--- src/rtl/alu_control_seq_if.sv ---
// Decode-to-execute bundle for alu_control_seq: upstream op handshake,
// downstream decoded-op handshake, MDU sideband and FSM state for checkers.
interface alu_control_seq_if;
    logic       flush;
    logic       in_valid;
    logic       in_ready;
    logic [2:0] func3;
    logic [6:0] func7;
    logic [1:0] aluop;
    logic       out_valid;
    logic       out_ready;
    logic [3:0] aluctr;
    logic       is_mdu;
    logic [2:0] mdu_op;
    logic       mdu_start;
    logic       illegal;
    logic       busy;
    logic [1:0] fsm_state;

    // Valid/ready: a transfer happens on a rising clk edge where valid and
    // ready are both high; once raised, valid and its payload hold until then.
    modport master (
        output flush, in_valid, func3, func7, aluop, out_ready,
        input  in_ready, out_valid, aluctr, is_mdu, mdu_op, mdu_start,
               illegal, busy, fsm_state
    );

    modport slave (
        input  flush, in_valid, func3, func7, aluop, out_ready,
        output in_ready, out_valid, aluctr, is_mdu, mdu_op, mdu_start,
               illegal, busy, fsm_state
    );
endinterface

--- src/rtl/alu_control_seq.sv ---
// Registered ALU control decoder with RV32M decode, illegal-encoding flagging
// and a multiply/divide latency sequencer between decode and execute.
module alu_control_seq #(
    parameter bit          ENABLE_M   = 1'b1,
    parameter int unsigned MUL_CYCLES = 3,
    parameter int unsigned DIV_CYCLES = 32,
    parameter int unsigned CNT_W      = 6
) (
    input logic              clk,
    input logic              rst_n,
    alu_control_seq_if.slave bus
);
    localparam logic [1:0] ALUOP_ADD   = 2'd0;
    localparam logic [1:0] ALUOP_SUB   = 2'd1;
    localparam logic [1:0] ALUOP_RTYPE = 2'd2;
    localparam logic [1:0] ALUOP_ITYPE = 2'd3;

    localparam logic [3:0] ALU_ADD  = 4'd0;
    localparam logic [3:0] ALU_SUB  = 4'd1;
    localparam logic [3:0] ALU_SLL  = 4'd2;
    localparam logic [3:0] ALU_SLT  = 4'd3;
    localparam logic [3:0] ALU_SLTU = 4'd4;
    localparam logic [3:0] ALU_XOR  = 4'd5;
    localparam logic [3:0] ALU_SRL  = 4'd6;
    localparam logic [3:0] ALU_SRA  = 4'd7;
    localparam logic [3:0] ALU_OR   = 4'd8;
    localparam logic [3:0] ALU_AND  = 4'd9;

    localparam logic [6:0] F7_BASE   = 7'h00;
    localparam logic [6:0] F7_ALT    = 7'h20;
    localparam logic [6:0] F7_MULDIV = 7'h01;

    localparam logic [CNT_W-1:0] MUL_LOAD = CNT_W'(MUL_CYCLES - 1);
    localparam logic [CNT_W-1:0] DIV_LOAD = CNT_W'(DIV_CYCLES - 1);

    typedef enum logic [1:0] {
        IDLE     = 2'd0,
        HOLD     = 2'd1,
        MDU_BUSY = 2'd2
    } state_t;

    state_t           state;
    logic             out_valid_q;
    logic [3:0]       aluctr_q;
    logic             is_mdu_q;
    logic [2:0]       mdu_op_q;
    logic             mdu_start_q;
    logic             illegal_q;
    logic             busy_q;
    logic [CNT_W-1:0] count;

    logic [3:0] base_alu;
    logic [3:0] dec_alu;
    logic       dec_mdu;
    logic       dec_ill;
    logic       in_ready_c;
    logic       accept;

    always_comb begin
        base_alu = ALU_ADD;
        case (bus.func3)
            3'b000: base_alu = ALU_ADD;
            3'b001: base_alu = ALU_SLL;
            3'b010: base_alu = ALU_SLT;
            3'b011: base_alu = ALU_SLTU;
            3'b100: base_alu = ALU_XOR;
            3'b101: base_alu = ALU_SRL;
            3'b110: base_alu = ALU_OR;
            3'b111: base_alu = ALU_AND;
        endcase
    end

    // Illegal and MDU ops leave dec_alu at ALU_ADD so execute never sees junk.
    always_comb begin
        dec_alu = ALU_ADD;
        dec_mdu = 1'b0;
        dec_ill = 1'b0;
        case (bus.aluop)
            ALUOP_ADD: dec_alu = ALU_ADD;
            ALUOP_SUB: dec_alu = ALU_SUB;
            ALUOP_RTYPE: begin
                if (bus.func7 == F7_BASE) begin
                    dec_alu = base_alu;
                end else if (bus.func7 == F7_ALT) begin
                    if (bus.func3 == 3'b000)      dec_alu = ALU_SUB;
                    else if (bus.func3 == 3'b101) dec_alu = ALU_SRA;
                    else                          dec_ill = 1'b1;
                end else if (bus.func7 == F7_MULDIV && ENABLE_M) begin
                    dec_mdu = 1'b1;
                end else begin
                    dec_ill = 1'b1;
                end
            end
            default: begin
                if (bus.func3 == 3'b101) begin
                    if (bus.func7 == F7_ALT)       dec_alu = ALU_SRA;
                    else if (bus.func7 == F7_BASE) dec_alu = ALU_SRL;
                    else                           dec_ill = 1'b1;
                end else if (bus.func3 == 3'b001 && bus.func7 != F7_BASE) begin
                    dec_ill = 1'b1;
                end else begin
                    dec_alu = base_alu;
                end
            end
        endcase
    end

    // HOLD forwards out_ready so a consumed op can be replaced in the same cycle.
    always_comb begin
        in_ready_c = 1'b0;
        if (rst_n && !bus.flush) begin
            case (state)
                IDLE:    in_ready_c = 1'b1;
                HOLD:    in_ready_c = bus.out_ready;
                default: in_ready_c = 1'b0;
            endcase
        end
    end

    assign accept = bus.in_valid && in_ready_c;

    always_ff @(posedge clk or negedge rst_n) begin
        if (!rst_n) begin
            state       <= IDLE;
            out_valid_q <= 1'b0;
            aluctr_q    <= ALU_ADD;
            is_mdu_q    <= 1'b0;
            mdu_op_q    <= 3'd0;
            mdu_start_q <= 1'b0;
            illegal_q   <= 1'b0;
            busy_q      <= 1'b0;
            count       <= '0;
        end else if (bus.flush) begin
            state       <= IDLE;
            out_valid_q <= 1'b0;
            mdu_start_q <= 1'b0;
            busy_q      <= 1'b0;
            count       <= '0;
        end else begin
            mdu_start_q <= 1'b0;
            case (state)
                IDLE, HOLD: begin
                    if (accept) begin
                        aluctr_q  <= dec_alu;
                        is_mdu_q  <= dec_mdu;
                        mdu_op_q  <= dec_mdu ? bus.func3 : 3'd0;
                        illegal_q <= dec_ill;
                        if (dec_mdu) begin
                            state       <= MDU_BUSY;
                            out_valid_q <= 1'b0;
                            mdu_start_q <= 1'b1;
                            busy_q      <= 1'b1;
                            count       <= bus.func3[2] ? DIV_LOAD : MUL_LOAD;
                        end else begin
                            state       <= HOLD;
                            out_valid_q <= 1'b1;
                        end
                    end else if (state == HOLD && bus.out_ready) begin
                        state       <= IDLE;
                        out_valid_q <= 1'b0;
                    end
                end
                MDU_BUSY: begin
                    if (count == '0) begin
                        state       <= HOLD;
                        busy_q      <= 1'b0;
                        out_valid_q <= 1'b1;
                    end else begin
                        count <= count - CNT_W'(1);
                    end
                end
                default: state <= IDLE;
            endcase
        end
    end

    assign bus.in_ready  = in_ready_c;
    assign bus.out_valid = out_valid_q;
    assign bus.aluctr    = aluctr_q;
    assign bus.is_mdu    = is_mdu_q;
    assign bus.mdu_op    = mdu_op_q;
    assign bus.mdu_start = mdu_start_q;
    assign bus.illegal   = illegal_q;
    assign bus.busy      = busy_q;
    assign bus.fsm_state = state;
endmodule
--- src/flat_wrapper.sv ---
// flat-port wrapper written by rule: the top's interface ports become plain ports
module alu_control_seq_flat 
#(
    parameter bit          ENABLE_M   = 1'b1,
    parameter int unsigned MUL_CYCLES = 3,
    parameter int unsigned DIV_CYCLES = 32,
    parameter int unsigned CNT_W      = 6
)
  (clk, rst_n, bus_flush, bus_in_valid, bus_func3, bus_func7, bus_aluop, bus_out_ready, bus_in_ready, bus_out_valid, bus_aluctr, bus_is_mdu, bus_mdu_op, bus_mdu_start, bus_illegal, bus_busy, bus_fsm_state);
  alu_control_seq_if bus_i ();
  input logic clk;
  input logic rst_n;
  input wire logic [$bits(bus_i.flush)-1:0] bus_flush;
  input wire logic [$bits(bus_i.in_valid)-1:0] bus_in_valid;
  input wire logic [$bits(bus_i.func3)-1:0] bus_func3;
  input wire logic [$bits(bus_i.func7)-1:0] bus_func7;
  input wire logic [$bits(bus_i.aluop)-1:0] bus_aluop;
  input wire logic [$bits(bus_i.out_ready)-1:0] bus_out_ready;
  output wire logic [$bits(bus_i.in_ready)-1:0] bus_in_ready;
  output wire logic [$bits(bus_i.out_valid)-1:0] bus_out_valid;
  output wire logic [$bits(bus_i.aluctr)-1:0] bus_aluctr;
  output wire logic [$bits(bus_i.is_mdu)-1:0] bus_is_mdu;
  output wire logic [$bits(bus_i.mdu_op)-1:0] bus_mdu_op;
  output wire logic [$bits(bus_i.mdu_start)-1:0] bus_mdu_start;
  output wire logic [$bits(bus_i.illegal)-1:0] bus_illegal;
  output wire logic [$bits(bus_i.busy)-1:0] bus_busy;
  output wire logic [$bits(bus_i.fsm_state)-1:0] bus_fsm_state;
  assign bus_i.flush = bus_flush;
  assign bus_i.in_valid = bus_in_valid;
  assign bus_i.func3 = bus_func3;
  assign bus_i.func7 = bus_func7;
  assign bus_i.aluop = bus_aluop;
  assign bus_i.out_ready = bus_out_ready;
  assign bus_in_ready = bus_i.in_ready;
  assign bus_out_valid = bus_i.out_valid;
  assign bus_aluctr = bus_i.aluctr;
  assign bus_is_mdu = bus_i.is_mdu;
  assign bus_mdu_op = bus_i.mdu_op;
  assign bus_mdu_start = bus_i.mdu_start;
  assign bus_illegal = bus_i.illegal;
  assign bus_busy = bus_i.busy;
  assign bus_fsm_state = bus_i.fsm_state;
  alu_control_seq #(.ENABLE_M(ENABLE_M), .MUL_CYCLES(MUL_CYCLES), .DIV_CYCLES(DIV_CYCLES), .CNT_W(CNT_W)) u_core (.clk(clk), .rst_n(rst_n), .bus(bus_i));
endmodule
--- config.mk ---
export PLATFORM = asap7
export DESIGN_NAME = alu_control_seq_flat
export DESIGN_NICKNAME = d
export VERILOG_FILES = /design/src/rtl/alu_control_seq_if.sv /design/src/rtl/alu_control_seq.sv /design/src/flat_wrapper.sv
export SDC_FILE = /design/constraint.sdc
export NUM_CORES = 1
export LEC_CHECK = 0
export ABC_AREA = 1
export BUFFER_PORTS_ARGS = -buffer_cell BUFx2_ASAP7_75t_R
export CELL_PAD_IN_SITES_DETAIL_PLACEMENT = 1
export CELL_PAD_IN_SITES_GLOBAL_PLACEMENT = 1
export CORE_MARGIN = 1.2
export CORE_UTILIZATION = 35
export CORNER = BC
export DETAILED_ROUTE_END_ITERATION = 12
export GPL_TIMING_DRIVEN = 0
export PLACE_DENSITY = 0.66
export SLEW_MARGIN = 20
export SYNTH_ARGS = -nofsm -noshare
export SYNTH_HDL_FRONTEND = slang
export SYNTH_SLANG_ARGS = --single-unit
--- constraint.sdc ---
# times in ps, capacitances in fF
create_clock -name clk -period 192 [get_ports clk]
set_input_delay 9.6 -clock clk [delete_from_list [all_inputs] [get_ports clk]]
set_output_delay 9.6 -clock clk [all_outputs]
set_load 5 [all_outputs]
--- asap7_excerpts/config.mk ---
# Excerpt of asap7/config.mk
# A value set with ?= is a default, which the design's own settings replace.
export DONT_USE_CELLS          = *x1p*_ASAP7* *xp*_ASAP7*
export DONT_USE_CELLS          += SDF* ICG*
export PLACE_DENSITY ?= 0.60
export MIN_ROUTING_LAYER       ?= M2
export MIN_CLK_ROUTING_LAYER   ?= M4
export MAX_ROUTING_LAYER       ?= M7
--- asap7_excerpts/tech.lef ---
# Excerpt of asap7/lef/asap7_tech_1x_201209.lef
LAYER M1
  TYPE ROUTING ;
  DIRECTION VERTICAL ;
  PITCH 0.036 ;
  WIDTH 0.018 ;
END M1
LAYER M2
  TYPE ROUTING ;
  DIRECTION HORIZONTAL ;
  WIDTH 0.018 ;
  PITCH 0.045 0.036 ;
END M2
LAYER M3
  TYPE ROUTING ;
  DIRECTION VERTICAL ;
  PITCH 0.036 ;
  WIDTH 0.018 ;
END M3
LAYER M4
  TYPE ROUTING ;
  DIRECTION HORIZONTAL ;
  PITCH 0.048 ;
  WIDTH 0.024 ;
END M4
LAYER M5
  TYPE ROUTING ;
  DIRECTION VERTICAL ;
  PITCH 0.048 ;
  WIDTH 0.024 ;
END M5
LAYER M6
  TYPE ROUTING ;
  DIRECTION HORIZONTAL ;
  PITCH 0.064 ;
  WIDTH 0.032 ;
END M6
LAYER M7
  TYPE ROUTING ;
  DIRECTION VERTICAL ;
  PITCH 0.064 ;
  WIDTH 0.032 ;
  TYPE ROUTING ;
  DIRECTION VERTICAL ;
END M7
# Excerpt of asap7/lef/asap7sc7p5t_28_R_1x_220121a.lef
SITE asap7sc7p5t
  CLASS CORE ;
  SIZE 0.054 BY 0.270 ;
END asap7sc7p5t
--- asap7_excerpts/setRC.tcl ---
# Excerpt of asap7/setRC.tcl
# Resistance in kohm and capacitance in fF, per um of wire. Final timing uses extracted values instead.
set_layer_rc -layer M2 -resistance 4.62311E-02 -capacitance 1.84542E-01
set_layer_rc -layer M3 -resistance 3.63251E-02 -capacitance 1.53955E-01
set_layer_rc -layer M4 -resistance 2.03083E-02 -capacitance 1.89434E-01
set_layer_rc -layer M5 -resistance 1.93005E-02 -capacitance 1.71593E-01
set_layer_rc -layer M6 -resistance 1.18619E-02 -capacitance 1.76146E-01
set_layer_rc -layer M7 -resistance 1.25311E-02 -capacitance 1.47030E-01
set_wire_rc -signal -resistance 3.23151E-02 -capacitance 1.73323E-01
set_wire_rc -clock -resistance 5.13971E-02 -capacitance 1.44549E-01
--- asap7_excerpts/cells.lib ---
/* Parts of the Liberty data used for synthesis and timing (excerpt, values as in the source).
   Cells: for some kinds of gate, the type with the most instances after synthesis of the first run.
   Some cells of the worst setup path after layout of the first run are included. Some of that
   path's arcs have their delay table, in full. Where several tables fit an arc's edges, the slowest
   sets its delay; tables that set no delay on this path are left out. Further tables are examples,
   with their first few index points only. All files have the units and conditions of the first.
   Everything else is left out. */
/* asap7/lib/NLDM/asap7sc7p5t_AO_RVT_FF_nldm_211120.lib.gz */
library (asap7sc7p5t_AO_RVT_FF_nldm_211120) {
  delay_model : table_lookup;
  capacitive_load_unit (1,ff);
  leakage_power_unit : "1pW";
  time_unit : "1ps";
  voltage_unit : "1V";
  input_threshold_pct_fall : 50;
  input_threshold_pct_rise : 50;
  nom_temperature : 0;
  nom_voltage : 0.77;
  output_threshold_pct_fall : 50;
  output_threshold_pct_rise : 50;
  slew_lower_threshold_pct_fall : 10;
  slew_lower_threshold_pct_rise : 10;
  slew_upper_threshold_pct_fall : 90;
  slew_upper_threshold_pct_rise : 90;
  operating_conditions (PVT_0P77V_0C) {
    process : 1;
    temperature : 0;
    voltage : 0.77;
  }
  lu_table_template (delay_template_7x7_x1) {
    variable_1 : input_net_transition;
    variable_2 : total_output_net_capacitance;
  }
  cell (AOI21x1_ASAP7_75t_R) {
    area : 0.11664;
    pin (Y) {
      direction : output;
      function : "(!A1 * !B) + (!A2 * !B)";
      max_capacitance : 23.04;
      timing () {
        related_pin : "B";
        timing_sense : negative_unate;
        timing_type : combinational;
        when : "(A1 * !A2)";
        cell_rise (delay_template_7x7_x1) {
          index_1 ("5, 10, 20, 40, 80, 160, 320");
          index_2 ("0.36, 0.72, 1.44, 2.88, 5.76, 11.52, 23.04");
          values ( \
            "6.58224, 7.57425, 9.47029, 13.229, 20.5693, 35.1955, 64.3612", \
            "8.05003, 9.04459, 10.9626, 14.6989, 22.0752, 36.696, 65.8836", \
            "10.1169, 11.4443, 13.8547, 17.8818, 25.2913, 39.8242, 68.9943", \
            "12.9424, 14.6526, 17.8209, 23.0963, 31.6689, 46.3363, 75.462", \
            "16.785, 19.029, 23.0274, 29.9133, 41.2563, 59.0409, 88.1461", \
            "22.3696, 25.2988, 30.3598, 39.3327, 54.1722, 77.5126, 113.554", \
            "30.5717, 34.2711, 40.972, 52.4448, 71.599, 102.22, 149.492" \
          );
        }
      }
    }
    pin (A1) {
      direction : input;
      capacitance : 1.23979;
      rise_capacitance : 1.22328;
      fall_capacitance : 1.23979;
    }
    pin (A2) {
      direction : input;
      capacitance : 1.08977;
      rise_capacitance : 1.08884;
      fall_capacitance : 1.08977;
    }
    pin (B) {
      direction : input;
      capacitance : 1.24162;
      rise_capacitance : 1.24162;
      fall_capacitance : 1.23913;
    }
  }
}
/* asap7/lib/NLDM/asap7sc7p5t_INVBUF_RVT_FF_nldm_220122.lib.gz */
library (asap7sc7p5t_INVBUF_RVT_FF_nldm_211120) {
  cell (INVx1_ASAP7_75t_R) {
    area : 0.04374;
    leakage_power () {
      value : 32.6162;
    }
    pin (Y) {
      direction : output;
      function : "!A";
      max_capacitance : 46.08;
    }
    pin (A) {
      direction : input;
      capacitance : 0.683716;
      rise_capacitance : 0.683678;
      fall_capacitance : 0.683716;
    }
  }
}
/* asap7/lib/NLDM/asap7sc7p5t_OA_RVT_FF_nldm_211120.lib.gz */
library (asap7sc7p5t_OA_RVT_FF_nldm_211120) {
  power_lut_template (power_template_7x7_x1) {
    variable_1 : input_transition_time;
    variable_2 : total_output_net_capacitance;
  }
  cell (OAI21x1_ASAP7_75t_R) {
    area : 0.11664;
    leakage_power () {
      value : 91.5746;
    }
    pin (Y) {
      direction : output;
      function : "(!A1 * !A2) + (!B)";
      max_capacitance : 46.08;
      internal_power () {
        related_pin : "B";
        when : "(!A1 * A2)";
        rise_power (power_template_7x7_x1) {
          index_1 ("5, 10");
          index_2 ("0.72, 1.44");
          values ( \
            "0.448331, 0.457", \
            "0.437945, 0.443176" \
          );
        }
      }
    }
    pin (A1) {
      direction : input;
      capacitance : 1.23921;
      rise_capacitance : 1.23921;
      fall_capacitance : 1.22492;
    }
    pin (A2) {
      direction : input;
      capacitance : 1.07892;
      rise_capacitance : 1.07761;
      fall_capacitance : 1.07892;
    }
    pin (B) {
      direction : input;
      capacitance : 1.37889;
      rise_capacitance : 1.37827;
      fall_capacitance : 1.37889;
    }
  }
}
/* asap7/lib/NLDM/asap7sc7p5t_SIMPLE_RVT_FF_nldm_211120.lib.gz */
library (asap7sc7p5t_SIMPLE_RVT_FF_nldm_250407) {
  cell (NOR2x1_ASAP7_75t_R) {
    area : 0.08748;
    cell_leakage_power : 45.8729;
    leakage_power () {
      value : 45.8729;
    }
    pin (Y) {
      direction : output;
      function : "(!A * !B)";
      max_capacitance : 46.08;
    }
    pin (A) {
      direction : input;
      capacitance : 1.08944;
      rise_capacitance : 1.05275;
      fall_capacitance : 1.08944;
    }
    pin (B) {
      direction : input;
      capacitance : 1.10419;
      rise_capacitance : 1.10419;
      fall_capacitance : 1.10223;
    }
  }
}
/* asap7/lib/NLDM/asap7sc7p5t_SEQ_RVT_FF_nldm_220123.lib */
library (asap7sc7p5t_SEQ_RVT_FF_nldm_220123) {
  lu_table_template (delay_template_7x7) {
    variable_1 : input_net_transition;
    variable_2 : total_output_net_capacitance;
  }
  power_lut_template (passive_power_template_7x1) {
    variable_1 : input_transition_time;
  }
  cell (DFFASRHQNx1_ASAP7_75t_R) {
    area : 0.37908;
    leakage_power () {
      value : 190.671;
    }
    pin (QN) {
      direction : output;
      function : "IQN";
      max_capacitance : 46.08;
      timing () {
        related_pin : "CLK";
        timing_sense : non_unate;
        timing_type : rising_edge;
        cell_fall (delay_template_7x7) {
          index_1 ("5, 10, 20, 40, 80, 160, 320");
          index_2 ("0.72, 1.44, 2.88, 5.76, 11.52, 23.04, 46.08");
          values ( \
            "36.5224, 40.4407, 46.7566, 56.3899, 71.9257, 99.6584, 153.253", \
            "38.0546, 41.9779, 48.2945, 57.9249, 73.4601, 101.169, 154.744", \
            "40.8568, 44.7739, 51.0991, 60.73, 76.2625, 103.966, 157.508", \
            "45.0069, 48.9207, 55.2367, 64.8754, 80.4174, 108.155, 161.747", \
            "50.5199, 54.4289, 60.7485, 70.3828, 85.9414, 113.695, 167.257", \
            "57.7569, 61.6462, 67.9493, 77.5765, 93.1119, 120.851, 174.49", \
            "66.8251, 70.6945, 76.9778, 86.5942, 102.135, 129.85, 183.41" \
          );
        }
      }
    }
    pin (CLK) {
      direction : input;
      capacitance : 0.503152;
      rise_capacitance : 0.503152;
      fall_capacitance : 0.502958;
      internal_power () {
        when : "(!D * !RESETN * !SETN * !QN)";
        rise_power (passive_power_template_7x1) {
          index_1 ("5, 10");
          values ( \
            "0.3345, 0.32966" \
          );
        }
      }
    }
    pin (D) {
      direction : input;
      capacitance : 0.623429;
      rise_capacitance : 0.623429;
      fall_capacitance : 0.620511;
    }
    pin (RESETN) {
      direction : input;
      capacitance : 0.802909;
      rise_capacitance : 0.802909;
      fall_capacitance : 0.800303;
    }
    pin (SETN) {
      direction : input;
      capacitance : 1.16446;
      rise_capacitance : 1.16211;
      fall_capacitance : 1.16446;
    }
    ff (IQN,IQNN) {
      clear : "!SETN";
      clocked_on : "CLK";
      next_state : "!D";
      preset : "!RESETN";
    }
  }
}
### Cells and area after synthesis of the first run, for the excerpt's cell types

Cells by type:

| cell type | count | area of all instances (µm²) |
|---|---|---|
| INVx1 | 29 | 1.268 |
| OAI21x1 | 21 | 2.449 |
| DFFASRHQNx1 | 20 | 7.582 |
| NOR2x1 | 20 | 1.750 |
| AOI21x1 | 14 | 1.633 |
| other types (19) | 68 | 7.582 |
| all cells | 172 | 22.264 |

### Cell delays on the worst setup path of the routed design of the first run

With extracted wires. A load is pins plus wire; the timer also models wire resistance, so a delay can differ from the table's value at that load.

| start of the path | value |
|---|---|
| path type | register to register |
| launch clock arrival | 36.1 ps |

Arc by arc:

| cell type | pins | transitions | wire delay to the input (ps) | slew at the input (ps) | output load (fF) | cell delay (ps) |
|---|---|---|---|---|---|---|
| DFFASRHQNx1 | CLK -> QN | rise -> fall | 0.0 | 27.9 | 5.07 | 59.9 |
| INVx2 | A -> Y | fall -> rise | 0.3 | 39.2 | 3.29 | 15.6 |
| AND3x2 | A -> Y | rise -> rise | 0.2 | 19.4 | 4.43 | 28.9 |
| INVx2 | A -> Y | rise -> fall | 0.6 | 20.6 | 7.92 | 16.6 |
| AOI21x1 | B -> Y | fall -> rise | 0.4 | 24.3 | 3.96 | 21.7 |
| NOR3x1 | A -> Y | rise -> fall | 0.5 | 32.2 | 1.24 | 13.7 |
| OAI21x1 | A2 -> Y | fall -> rise | 0.1 | 17.4 | 0.73 | 10.2 |

| at the end point | value |
|---|---|
| arrival time | 204.7 ps |
| required time | 215.1 ps |
| path slack | 10.3 ps |

==> out/summary.txt, run 1 <==
Synth async-reset ratio: 100%
Detail Route Antenna Nets: 0
M4 Routed Length: 26 um
Hold Fails Final Rpt: 0
Mapped Area: 22.3 sq um
Row count: 28
Die ar.: 108 sq um
Max clock buf depth: 2
Routed vias/inst: 5.50
Ys flop type: DFFASRHQNx1
Detailed Place HPWL: 374 um
Power per Cell Area: 12000 nW/um^2
Htree depth: 1
ANT cells: 0
Final setup viols: 0
CTS Buf Count: 3
Rel. slew slack: 78.9%
Synth-to-Final Area Change: 26.9%
Total grt overflow: 0
Count leader, synth: INVx1
Crit path time final: 182 ps
Syn avg cell area: 0.129 sq um
DR pass1 iterations: 3
Clock-pin slew on the worst setup and hold paths: 28 ps
Hold WC Path Type: in2reg
Port Buffers: 29
Core ar.: 59.6 sq um
Routed M2 length: 187 um
Post-synthesis cell type count: 24
RSZ-0062 raised after global routing: no
Die Wd: 10.4 um
Critical path class: reg2reg
Crit path DAT: 205 ps
Fraction of layout cells with a size suffix above 1: 31.9%
Skew-Pair Late Insertion Delay: 36 ps
Cells after synthesis: 172
Leak Pwr: 13.8 nW
VDD IR max: 0.00257 V
Synth cell count leaders: INVx1 (29), OAI21x1 (21), DFFASRHQNx1 (20), NOR2x1 (20)
Worst Setup End Kind: flip-flop
Critical path launch point type: flip-flop
Fin crit share: 94.6%
Final Skew: 3.07 ps
GRT Util Overall: 5.53%
#FFs+latches synth: 20
Synth warn: 1
Routed WL per cell: 1.53 um
Clk sinks: 20
CP Max Fanout: 8
Slew Limit Fails: 0
Largest net degree at the start of global routing: 21
Yosys top cell area share: 34.1%
Final instance area: 28.3 sq um
IO Pins: 32
FF-to-FF setup slack: 10 ps
Root Driver: BUFx2
Net count reported at finish: 256
Fin cells: 294
Initial core utilization: 37.4%
Post-synthesis sequential area ratio: 34.1%
Routability congestion estimate from global placement: 0.504
Setup TNS: 0 ps
Vias in the first global route: 1720
First-pass GRT wire length: 794 um
Yosys top cell by area: DFFASRHQNx1
Max Clk Rate: 5500 MHz
Status: finished clean
Synth top area cells: DFFASRHQNx1 (34%), OAI21x1 (11%), NOR2x1 (7.9%)
1st-iter DRT viols: 26
Die Y: 10.4 um
CP required: 215 ps
Post-route DRC: 0
Inst Count DP: 276
Dpl cell area: 26.8 sq um
Actual slew at the worst max-slew pin: 67.5 ps
Total wire length: 451 um
Max-cap violations: 0
Via count: 1617
Routed length on M3: 221 um
CTS tree: done
[layout make-up]
cell class	count	area, sq um
clock buffer	3	0.219
tie	20	0.875
timing repair buffer	43	3.22
sequential	20	7.58
tap	56	1.63
fill	439	31.3
multi-input combinational	113	12.7
buffer	2	0.146
clock inverter	1	0.0729
inverter	36	1.79
[worst paths after layout]
kind / start / end / cells past startpoint
max: u_core.bus.fsm_state[1] / u_core.bus.out_valid / 6
min: bus_func3[0] / u_core.bus.mdu_op[0] / 3
max reg2reg: u_core.bus.fsm_state[1] / u_core.bus.out_valid / 6
min reg2reg: u_core.bus.out_valid / u_core.bus.out_valid / 1
max in group asynchronous: rst_n / u_core.count[3] / 3
min in group asynchronous: rst_n / u_core.bus.aluctr[3] / 3
[per-stage QoR]
stage,total power [W],util (%),setup WS [ps],hold WS [ps]
finish,0.000338,47.4,10.3,3.20
detailed placement,0.000257,45.0,0.219,22.1
global route,0.000354,47.4,2.05,2.38
CTS,0.000340,46.8,3.20,2.76
global placement,0.000255,45.0,2.15,22.2
floorplan,0.000225,-,9.99,-7.30
[placed cells by master (no fill, tap or decap)]
cell and instances:
BUFx2 42, OA21x2 4, TIEHIx1 20, AOI22x1 1
AO21x1 8, INVx6 1, XNOR2x2 1, AOI21x1 14
INVx2 4, XOR2x2 4, AO22x1 3, OAI21x1 21
NOR3x1 5, AND2x2 6, INVx3 1, NAND2x2 2
AND3x2 1, INVx1 29, NAND2x1 14, NAND3x2 1
AND3x1 3, NOR3x2 1, DFFASRHQNx1 20, NAND3x1 4
NOR2x1 20, INVx4 2, BUFx3 6
[timing repair]
| action | 4_1_cts | 5_1_grt |
|---|---|---|
| hold endpoints to repair | 27 | 0 |
| hold buffers | 8 | 0 |
| pin swaps | 0 | 1 |
| setup buffers | 2 | 4 |
| resized for setup | 0 | 1 |
| endpoints found under the setup margin | 5 | 6 |
[kinds of logic after synthesis]
kind of cell	Yosys count	share of synthesized area, %
AO/OA/AOI/OAI	51	25.7
XOR/XNOR	5	3.60
buffers and inverters	38	8.71
flip-flops	20	34.1
other	1	0.196
AND/OR/NAND/NOR	57	27.7
[state kept, by name, summed over array words and instances (netlist names)]
register / flops
u_core.bus.fsm_state: 2
u_core.bus.aluctr: 4
u_core.count: 6
u_core.bus.out_valid: 1
u_core.bus.illegal: 1
u_core.bus.mdu_op: 3
u_core.bus.busy: 1
u_core.bus.mdu_start: 1
u_core.bus.is_mdu: 1
[critical path, stage by stage (launching register included)]
cell	delay [ps]
DFFASRHQNx1	60
INVx2	16
AND3x2	29
INVx2	17
AOI21x1	22
NOR3x1	14
OAI21x1	10
[report_power, final]
| group | switching, W | leakage [nW] | total (W) | internal, W |
|---|---|---|---|---|
| combinational | 0.0000822 | 11.5 | 0.000135 | 0.0000531 |
| clock | 0.0000541 | 0.179 | 0.0000784 | 0.0000243 |
| sequential | 0.00000812 | 2.13 | 0.000125 | 0.000117 |
[layer usage]
metal,track usage (%),share of wire (%)
M2,12.0,41
M5,2.03,3.3
M7,0,0
M3,11.3,49
M6,0,0
M4,1.33,5.8
Power figures use the tool's default switching activity.
==> run 2: changes to the inputs <==
--- a/config.mk
+++ b/config.mk
@@ -14,7 +14,7 @@
 export CORNER = BC
 export DETAILED_ROUTE_END_ITERATION = 12
 export GPL_TIMING_DRIVEN = 0
-export PLACE_DENSITY = 0.66
+export PLACE_DENSITY = 0.68
 export SLEW_MARGIN = 20
 export SYNTH_ARGS = -nofsm -noshare
 export SYNTH_HDL_FRONTEND = slang
==> constraint.sdc (replaced) <==
# times in ps, capacitances in fF
create_clock -name clk -period 165 [get_ports clk]
set_input_delay 8.25 -clock clk [delete_from_list [all_inputs] [get_ports clk]]
set_output_delay 8.25 -clock clk [all_outputs]
set_load 5 [all_outputs]
==> run 2 against run 1 <==
Clock skew shrank 1.1 ps. Combinational power grew 30%. Non-clock buffer count grew 17. Global-route usage shrank 0.17 points. Final cell count grew 5.8%. Register-to-register slack lost 9.6 ps. Power grew 27%. Via count grew 3.0%. Die area is the same. Critical endpoint is now u_core.count[4].
==> out/summary.txt, run 2 (synthesis gave the netlist of run 1 again) <==
Status: finished clean
CTS tree: done
Critical path launch point type: flip-flop
M4 Routed Length: 28 um (+7.7%)
Routability congestion estimate from global placement: 0.542 (+7.7%)
Routed WL per cell: 1.46 um (-5.0%)
Total grt overflow: 0 (unchanged)
Final setup viols: 0 (unchanged)
Crit path DAT: 188 ps (-17 ps)
Critical path class: reg2reg
Clk sinks: 20 (unchanged)
Fillcell total: 454 (+3.4%)
Max clock buf depth: 2 (unchanged)
Detail Route Antenna Nets: 0 (unchanged)
CP required: 189 ps (-27 ps)
Initial core utilization: 37.4% (unchanged)
Rel. slew slack: 78.1% (-0.77 points)
IO Pins: 32 (unchanged)
Worst reg2reg path startpoint: u_core.count[2]
Critical path's top delay family: flip-flops
Commonest cells after routing, fill and taps aside: BUFx2 (42), INVx1 (26), OAI21x1 (21)
Row count: 28 (unchanged)
Worst Setup SP: u_core.count[2]
Dpl cell area: 26.9 sq um (+0.11%)
FF-to-FF setup slack: 0.7 ps (-10 ps)
Hold WC Path Type: in2reg
Clock-pin slew on the worst setup and hold paths: 26 ps (about the same)
VDD IR max: 0.00272 V (+5.6%)
Port Buffers: 29 (unchanged)
Worst Setup End Kind: flip-flop
Routed M2 length: 195 um (+4.3%)
Seq. cell area: 7.58 sq um (unchanged)
Routed length on M3: 218 um (-1.4%)
CP bufs+invs: 2 (unchanged)
Actual slew at the worst max-slew pin: 70.0 ps (+2.48 ps)
1st-iter DRT viols: 36 (+38%)
RSZ-0062 raised after global routing: yes
ANT cells: 0 (unchanged)
Synth-to-Final Area Change: 38.0%
Routed vias/inst: 5.35 (-2.7%)
Max-cap violations: 0 (unchanged)
Inst Count DP: 276 (unchanged)
CP cell instances: INVx2, NOR3x1, BUFx3, XOR2x2, OA21x2, OAI21x1
Leak Pwr: 16.9 nW (+22%)
Most flop-heavy register: u_core.count
Hold_sp: bus_in_valid
Fin crit share: 99.6% (+4.9 points)
Power per Cell Area: 14000 nW/um^2 (+17%)
Largest register FFs: 6 (unchanged)
Fraction of layout cells with a size suffix above 1: 40.4% (+8.5 points)
Slowest CP cell: DFFASRHQNx1
Fin cells: 311 (+5.8%)
Multi-input gate area in the final layout: 13.3 sq um (+4.2%)
Final Skew: 1.98 ps (-1.08 ps)
Die Y: 10.4 um (unchanged)
CP peak stage delay: 56 ps (-4 ps)
Most common cell after layout, fill and taps aside: BUFx2
CTS Buf Count: 3 (unchanged)
Core ar.: 59.6 sq um (unchanged)
Max Clk Rate: 6090 MHz (+11%)
Detailed Place HPWL: 344 um (-8.1%)
Total wire length: 453 um (+0.44%)
Die ar.: 108 sq um (unchanged)
GRT Util Overall: 5.35% (-0.17 points)
Hold Fails Final Rpt: 0 (unchanged)
First-pass GRT wire length: 766 um (-3.5%)
Largest net degree at the start of global routing: 21 (unchanged)
Net count reported at finish: 273 (+6.6%)
CP Max Fanout: 3 (-5)
Post-route DRC: 0 (unchanged)
Slew Limit Fails: 0 (unchanged)
Htree depth: 1 (unchanged)
Crit path time final: 164 ps (-17.4 ps)
Die Wd: 10.4 um (unchanged)
Vias in the first global route: 1667 (-3.1%)
Root Driver: BUFx2
Final instance area: 30.7 sq um (+8.7%)
Via count: 1665 (+3.0%)
Skew-Pair Late Insertion Delay: 34 ps (-2 ps)
DR pass1 iterations: 2 (-1)
[run 2: cell types whose count changed in the layout (fill, tap and decap cells not counted), sizes merged]
cell and delta:
BUF +18, INV -1
[run 2: final cells by class]
class / instances / share of cell area [%]
multi-input combinational: 113 / 43.1
timing repair buffer: 60 / 16.1
inverter: 36 / 6.17
tap: 56 / 5.32
tie: 20 / 2.85
clock buffer: 4 / 1.28
buffer: 2 / 0.475
sequential: 20 / 24.7
[run 2: metrics by stage]
stage / utilization [%] / power (W) / setup WS (ps) / hold WS, ps / setup TNS, ps
finish: 51.5 / 0.000430 / 0.719 / 3.46 / 0
global route: 51.5 / 0.000446 / -5.53 / 2.41 / -21.7
CTS: 49.7 / 0.000422 / -3.69 / 2.94 / -17.1
detailed placement: 45.1 / 0.000298 / -28.5 / 21.6 / -263
global placement: 45.1 / 0.000298 / -27.8 / 21.0 / -258
floorplan: - / 0.000262 / -12.9 / -8.65 / -97.5
[run 2: power by group]
| part | switching [W] | internal, W | leakage, nW | total, W |
|---|---|---|---|---|
| clock network | 0.0000581 | 0.0000520 | 0.283 | 0.000110 |
| registers | 0.00000774 | 0.000136 | 2.13 | 0.000143 |
| logic | 0.000103 | 0.0000733 | 14.5 | 0.000176 |
[run 2: layer usage]
metal  part of all wire, %  global-route usage, %  vias up
M7                       0                      0        -
M6                       0                      0        0
M5                     2.2                   1.69        0
M4                     6.2                   1.22       10
M3                      48                   10.4       50
M2                      43                   12.7      916
M1                       -                      -      689
[run 2: worst min-delay path: stages]
cell	delay, ps
BUFx2	10
BUFx2	14
AO21x1	15
OAI21x1	5
[run 2: timing repair]
item | CTS | global route
hold endpoints to repair | 26 | 0
setup buffers | 16 | 7
hold buffers | 8 | 0
setup endpoints to repair | 19 | 14
pin swaps | 12 | 14
resized for setup | 7 | 9
[run 2: final timing paths]
| path | end | depth (start not counted) |
|---|---|---|
| worst max-delay path | u_core.count[4] | 6 |
| worst min-delay path | u_core.bus.aluctr[0] | 4 |
| worst max register to register | u_core.count[4] | 6 |
| worst min register to register | u_core.bus.aluctr[3] | 1 |
| max in group asynchronous | u_core.bus.aluctr[0] | 3 |
| min in group asynchronous | u_core.count[3] | 3 |
==> run 3: changes to the inputs <==
--- a/config.mk
+++ b/config.mk
@@ -10,11 +10,11 @@
 export CELL_PAD_IN_SITES_DETAIL_PLACEMENT = 1
 export CELL_PAD_IN_SITES_GLOBAL_PLACEMENT = 1
 export CORE_MARGIN = 1.2
-export CORE_UTILIZATION = 35
+export CORE_UTILIZATION = 40
 export CORNER = BC
 export DETAILED_ROUTE_END_ITERATION = 12
 export GPL_TIMING_DRIVEN = 0
-export PLACE_DENSITY = 0.68
+export PLACE_DENSITY = 0.76
 export SLEW_MARGIN = 20
 export SYNTH_ARGS = -nofsm -noshare
 export SYNTH_HDL_FRONTEND = slang
==> run 3 against run 2 <==
The run now ends with negative setup slack unresolved. Critical endpoint is now u_core.bus.out_valid. Largest cell class unchanged. Highest routed layer unchanged. Clock power decreased by 25%. Register-to-register slack got worse by 7 ps. Sequential share of layout area increased by 0.26 points.
==> out/summary.txt, run 3 (synthesis gave the netlist of run 1 again) <==
Die Wd: 9.86 um (-5.0%)
Setup TNS: -47.9 ps (-47.9 ps)
Rel. slew slack: 78.9% (+0.80 points)
GRT Util Overall: 5.97% (+0.62 points)
Routed WL per cell: 1.48 um (+1.4%)
Die ar.: 97.2 sq um (-9.7%)
Detailed Place HPWL: 337 um (-1.9%)
Detail Route Antenna Nets: 0 (unchanged)
Net switching power figure: 0.000167 W (-1.2%)
Row count: 27 (-3.6%)
Vias in the first global route: 1752 (+5.1%)
Final WS setup: -6.77 ps (-7.49 ps)
Port Buffers: 29 (unchanged)
Crit path DAT: 196 ps (+8 ps)
Power per Cell Area: 13100 nW/um^2 (-6.2%)
Failing checks: negative setup slack
Total grt overflow: 0 (unchanged)
Leak Pwr: 16.7 nW (-1.2%)
Htree depth: 1 (unchanged)
Clk sinks: 20 (unchanged)
Most common cell after layout, fill and taps aside: BUFx2
Actual slew at the worst max-slew pin: 67.4 ps (-2.56 ps)
Largest register FFs: 6 (unchanged)
Status: finished, violations left
Skew-Pair Late Insertion Delay: 35 ps (about the same)
Int Power: 0.000232 W (-11%)
Worst Setup End Kind: flip-flop
Routability congestion estimate from global placement: 0.522 (-3.8%)
Max Clk Rate: 5820 MHz (-4.4%)
Fin crit share: 104% (+4.5 points)
Routed vias/inst: 5.51 (+2.9%)
Hold WC Path Type: in2reg
Crit path time final: 172 ps (+7.49 ps)
Initial core utilization: 41.3% (+3.9 points)
CP peak stage delay: 51 ps (-5 ps)
IO Pins: 32 (unchanged)
FF-to-FF setup slack: -7 ps (-7 ps)
CP Max Fanout: 4 (+1)
Fin cells: 308 (-0.96%)
ANT cells: 0 (unchanged)
Hold Fails Final Rpt: 0 (unchanged)
Net count reported at finish: 273 (unchanged)
Final setup viols: 11 (+11)
Total wire length: 455 um (+0.44%)
Via count: 1696 (+1.9%)
Critical path's top delay family: flip-flops
CP bufs+invs: 3 (+1)
CTS Buf Count: 3 (unchanged)
DR pass1 iterations: 2 (unchanged)
Max-cap violations: 0 (unchanged)
Core ar.: 53.9 sq um (-9.5%)
1st-iter DRT viols: 8 (-78%)
Max clock buf depth: 2 (unchanged)
Final Skew: 3.58 ps (+1.59 ps)
Slew Limit Fails: 0 (unchanged)
Slowest CP cell: DFFASRHQNx1
CP cell instances: BUFx3, BUFx3, AND3x4, INVx5, AOI21x1, NOR3x1, OAI21x1
CP required: 189 ps (about the same)
Clock-pin slew on the worst setup and hold paths: 27 ps (about the same)
Synth-to-Final Area Change: 36.5%
Largest net degree at the start of global routing: 21 (unchanged)
Register share of total power: 36.0% (+2.6 points)
VDD IR max: 0.00287 V (+5.5%)
Critical path class: reg2reg
Clock power share: 20.7% (-4.9 points)
Inst Count DP: 274 (-0.72%)
Final Util: 56.4% (+4.8 points)
Die Y: 9.86 um (-5.0%)
Fraction of layout cells with a size suffix above 1: 40.2% (-0.23 points)
Most flop-heavy register: u_core.count
Most frequent CP cell: BUFx3
Post-route DRC: 0 (unchanged)
Sw Ratio: 41.8% (+2.5 points)
CTS tree: done
First-pass GRT wire length: 773 um (+0.91%)
Commonest cells after routing, fill and taps aside: BUFx2 (42), INVx1 (26), OAI21x1 (21)
Root Driver: BUFx2
RSZ-0062 raised after global routing: yes
Comb power frac: 43.3% (+2.3 points)
Critical path launch point type: flip-flop
[run 3: changes by cell type in the layout (fill, tap and decap cells not counted)]
cell    change
NOR2x2      -2
NOR2x1      +2
AO22x1      -2
BUFx8       -1
AO22x2      +2
[run 3: through the flow]
stage / area, sq um / power (W) / worst slack (ps) / hold WS (ps)
after floorplan: 23.1 / 0.000262 / -12.9 / -8.65
after global placement: 26.8 / 0.000297 / -27.9 / 21.3
after detailed placement: 26.8 / 0.000298 / -27.6 / 21.2
after CTS: 29.7 / 0.000392 / -3.50 / 4.94
after global routing: 30.4 / 0.000412 / -11.1 / 5.16
final: 30.4 / 0.000399 / -6.77 / 4.32
[run 3: final timing paths]
kind / cells past startpoint / from / end
max: 7 / u_core.bus.fsm_state[0] / u_core.bus.out_valid
min: 3 / bus_func3[0] / u_core.bus.mdu_op[0]
max reg2reg: 7 / u_core.bus.fsm_state[0] / u_core.bus.out_valid
min reg2reg: 1 / u_core.bus.aluctr[3] / u_core.bus.aluctr[3]
max in group asynchronous: 3 / rst_n / u_core.bus.busy
min in group asynchronous: 3 / rst_n / u_core.bus.fsm_state[0]
[run 3: per-layer routing]
| layer | part of all wire [%] | track usage, % | wire [um] | vias to the layer above |
|---|---|---|---|---|
| M1 | - | - | - | 688 |
| M2 | 38 | 11.9 | 171 | 931 |
| M3 | 53 | 13.1 | 243 | 51 |
| M4 | 3.7 | 1.28 | 17 | 26 |
| M5 | 4.8 | 2.49 | 22 | 0 |
| M6 | 0 | 0 | 0 | 0 |
| M7 | 0 | 0 | 0 | - |
[run 3: worst reg2reg max path: cells and delay by family, from the launching register on]
family	cells	stage delay, ps
AOI/OAI and AO/OA	2	29
buffers and inverters	3	43
DFF	1	51
and+or+nand+nor	2	38
[run 3: timing repair]
item                                    4_1_cts  5_1_grt
cloned                                        0        0
hold buffers                                  8        0
hold endpoints to repair                     26        0
setup buffers                                18        5
endpoints found under the setup margin       19       16
pin swaps                                    11       12
gates resized for setup                       8        8
[run 3: cell type report]
class                   count  area (sq um)
plain buffers               2         0.146
inverters                  36          1.90
multi-input cells         113          13.2
well taps                  54          1.57
tie cells                  20         0.875
fillers                   424          23.5
clock buffers               3         0.219
flip-flops and latches     20          7.58
repair buffers             60          4.94
[run 3: power groups by stage]
| stage | Clock [W] | Combinational [W] | Sequential [W] |
|---|---|---|---|
| after detailed placement | 0 | 0.000148 | 0.000149 |
| after CTS | 0.0000807 | 0.000168 | 0.000143 |
| after floorplan | 0 | 0.000114 | 0.000148 |
| after global routing | 0.0000858 | 0.000182 | 0.000144 |
| after global placement | 0 | 0.000148 | 0.000149 |
| final | 0.0000825 | 0.000173 | 0.000143 |
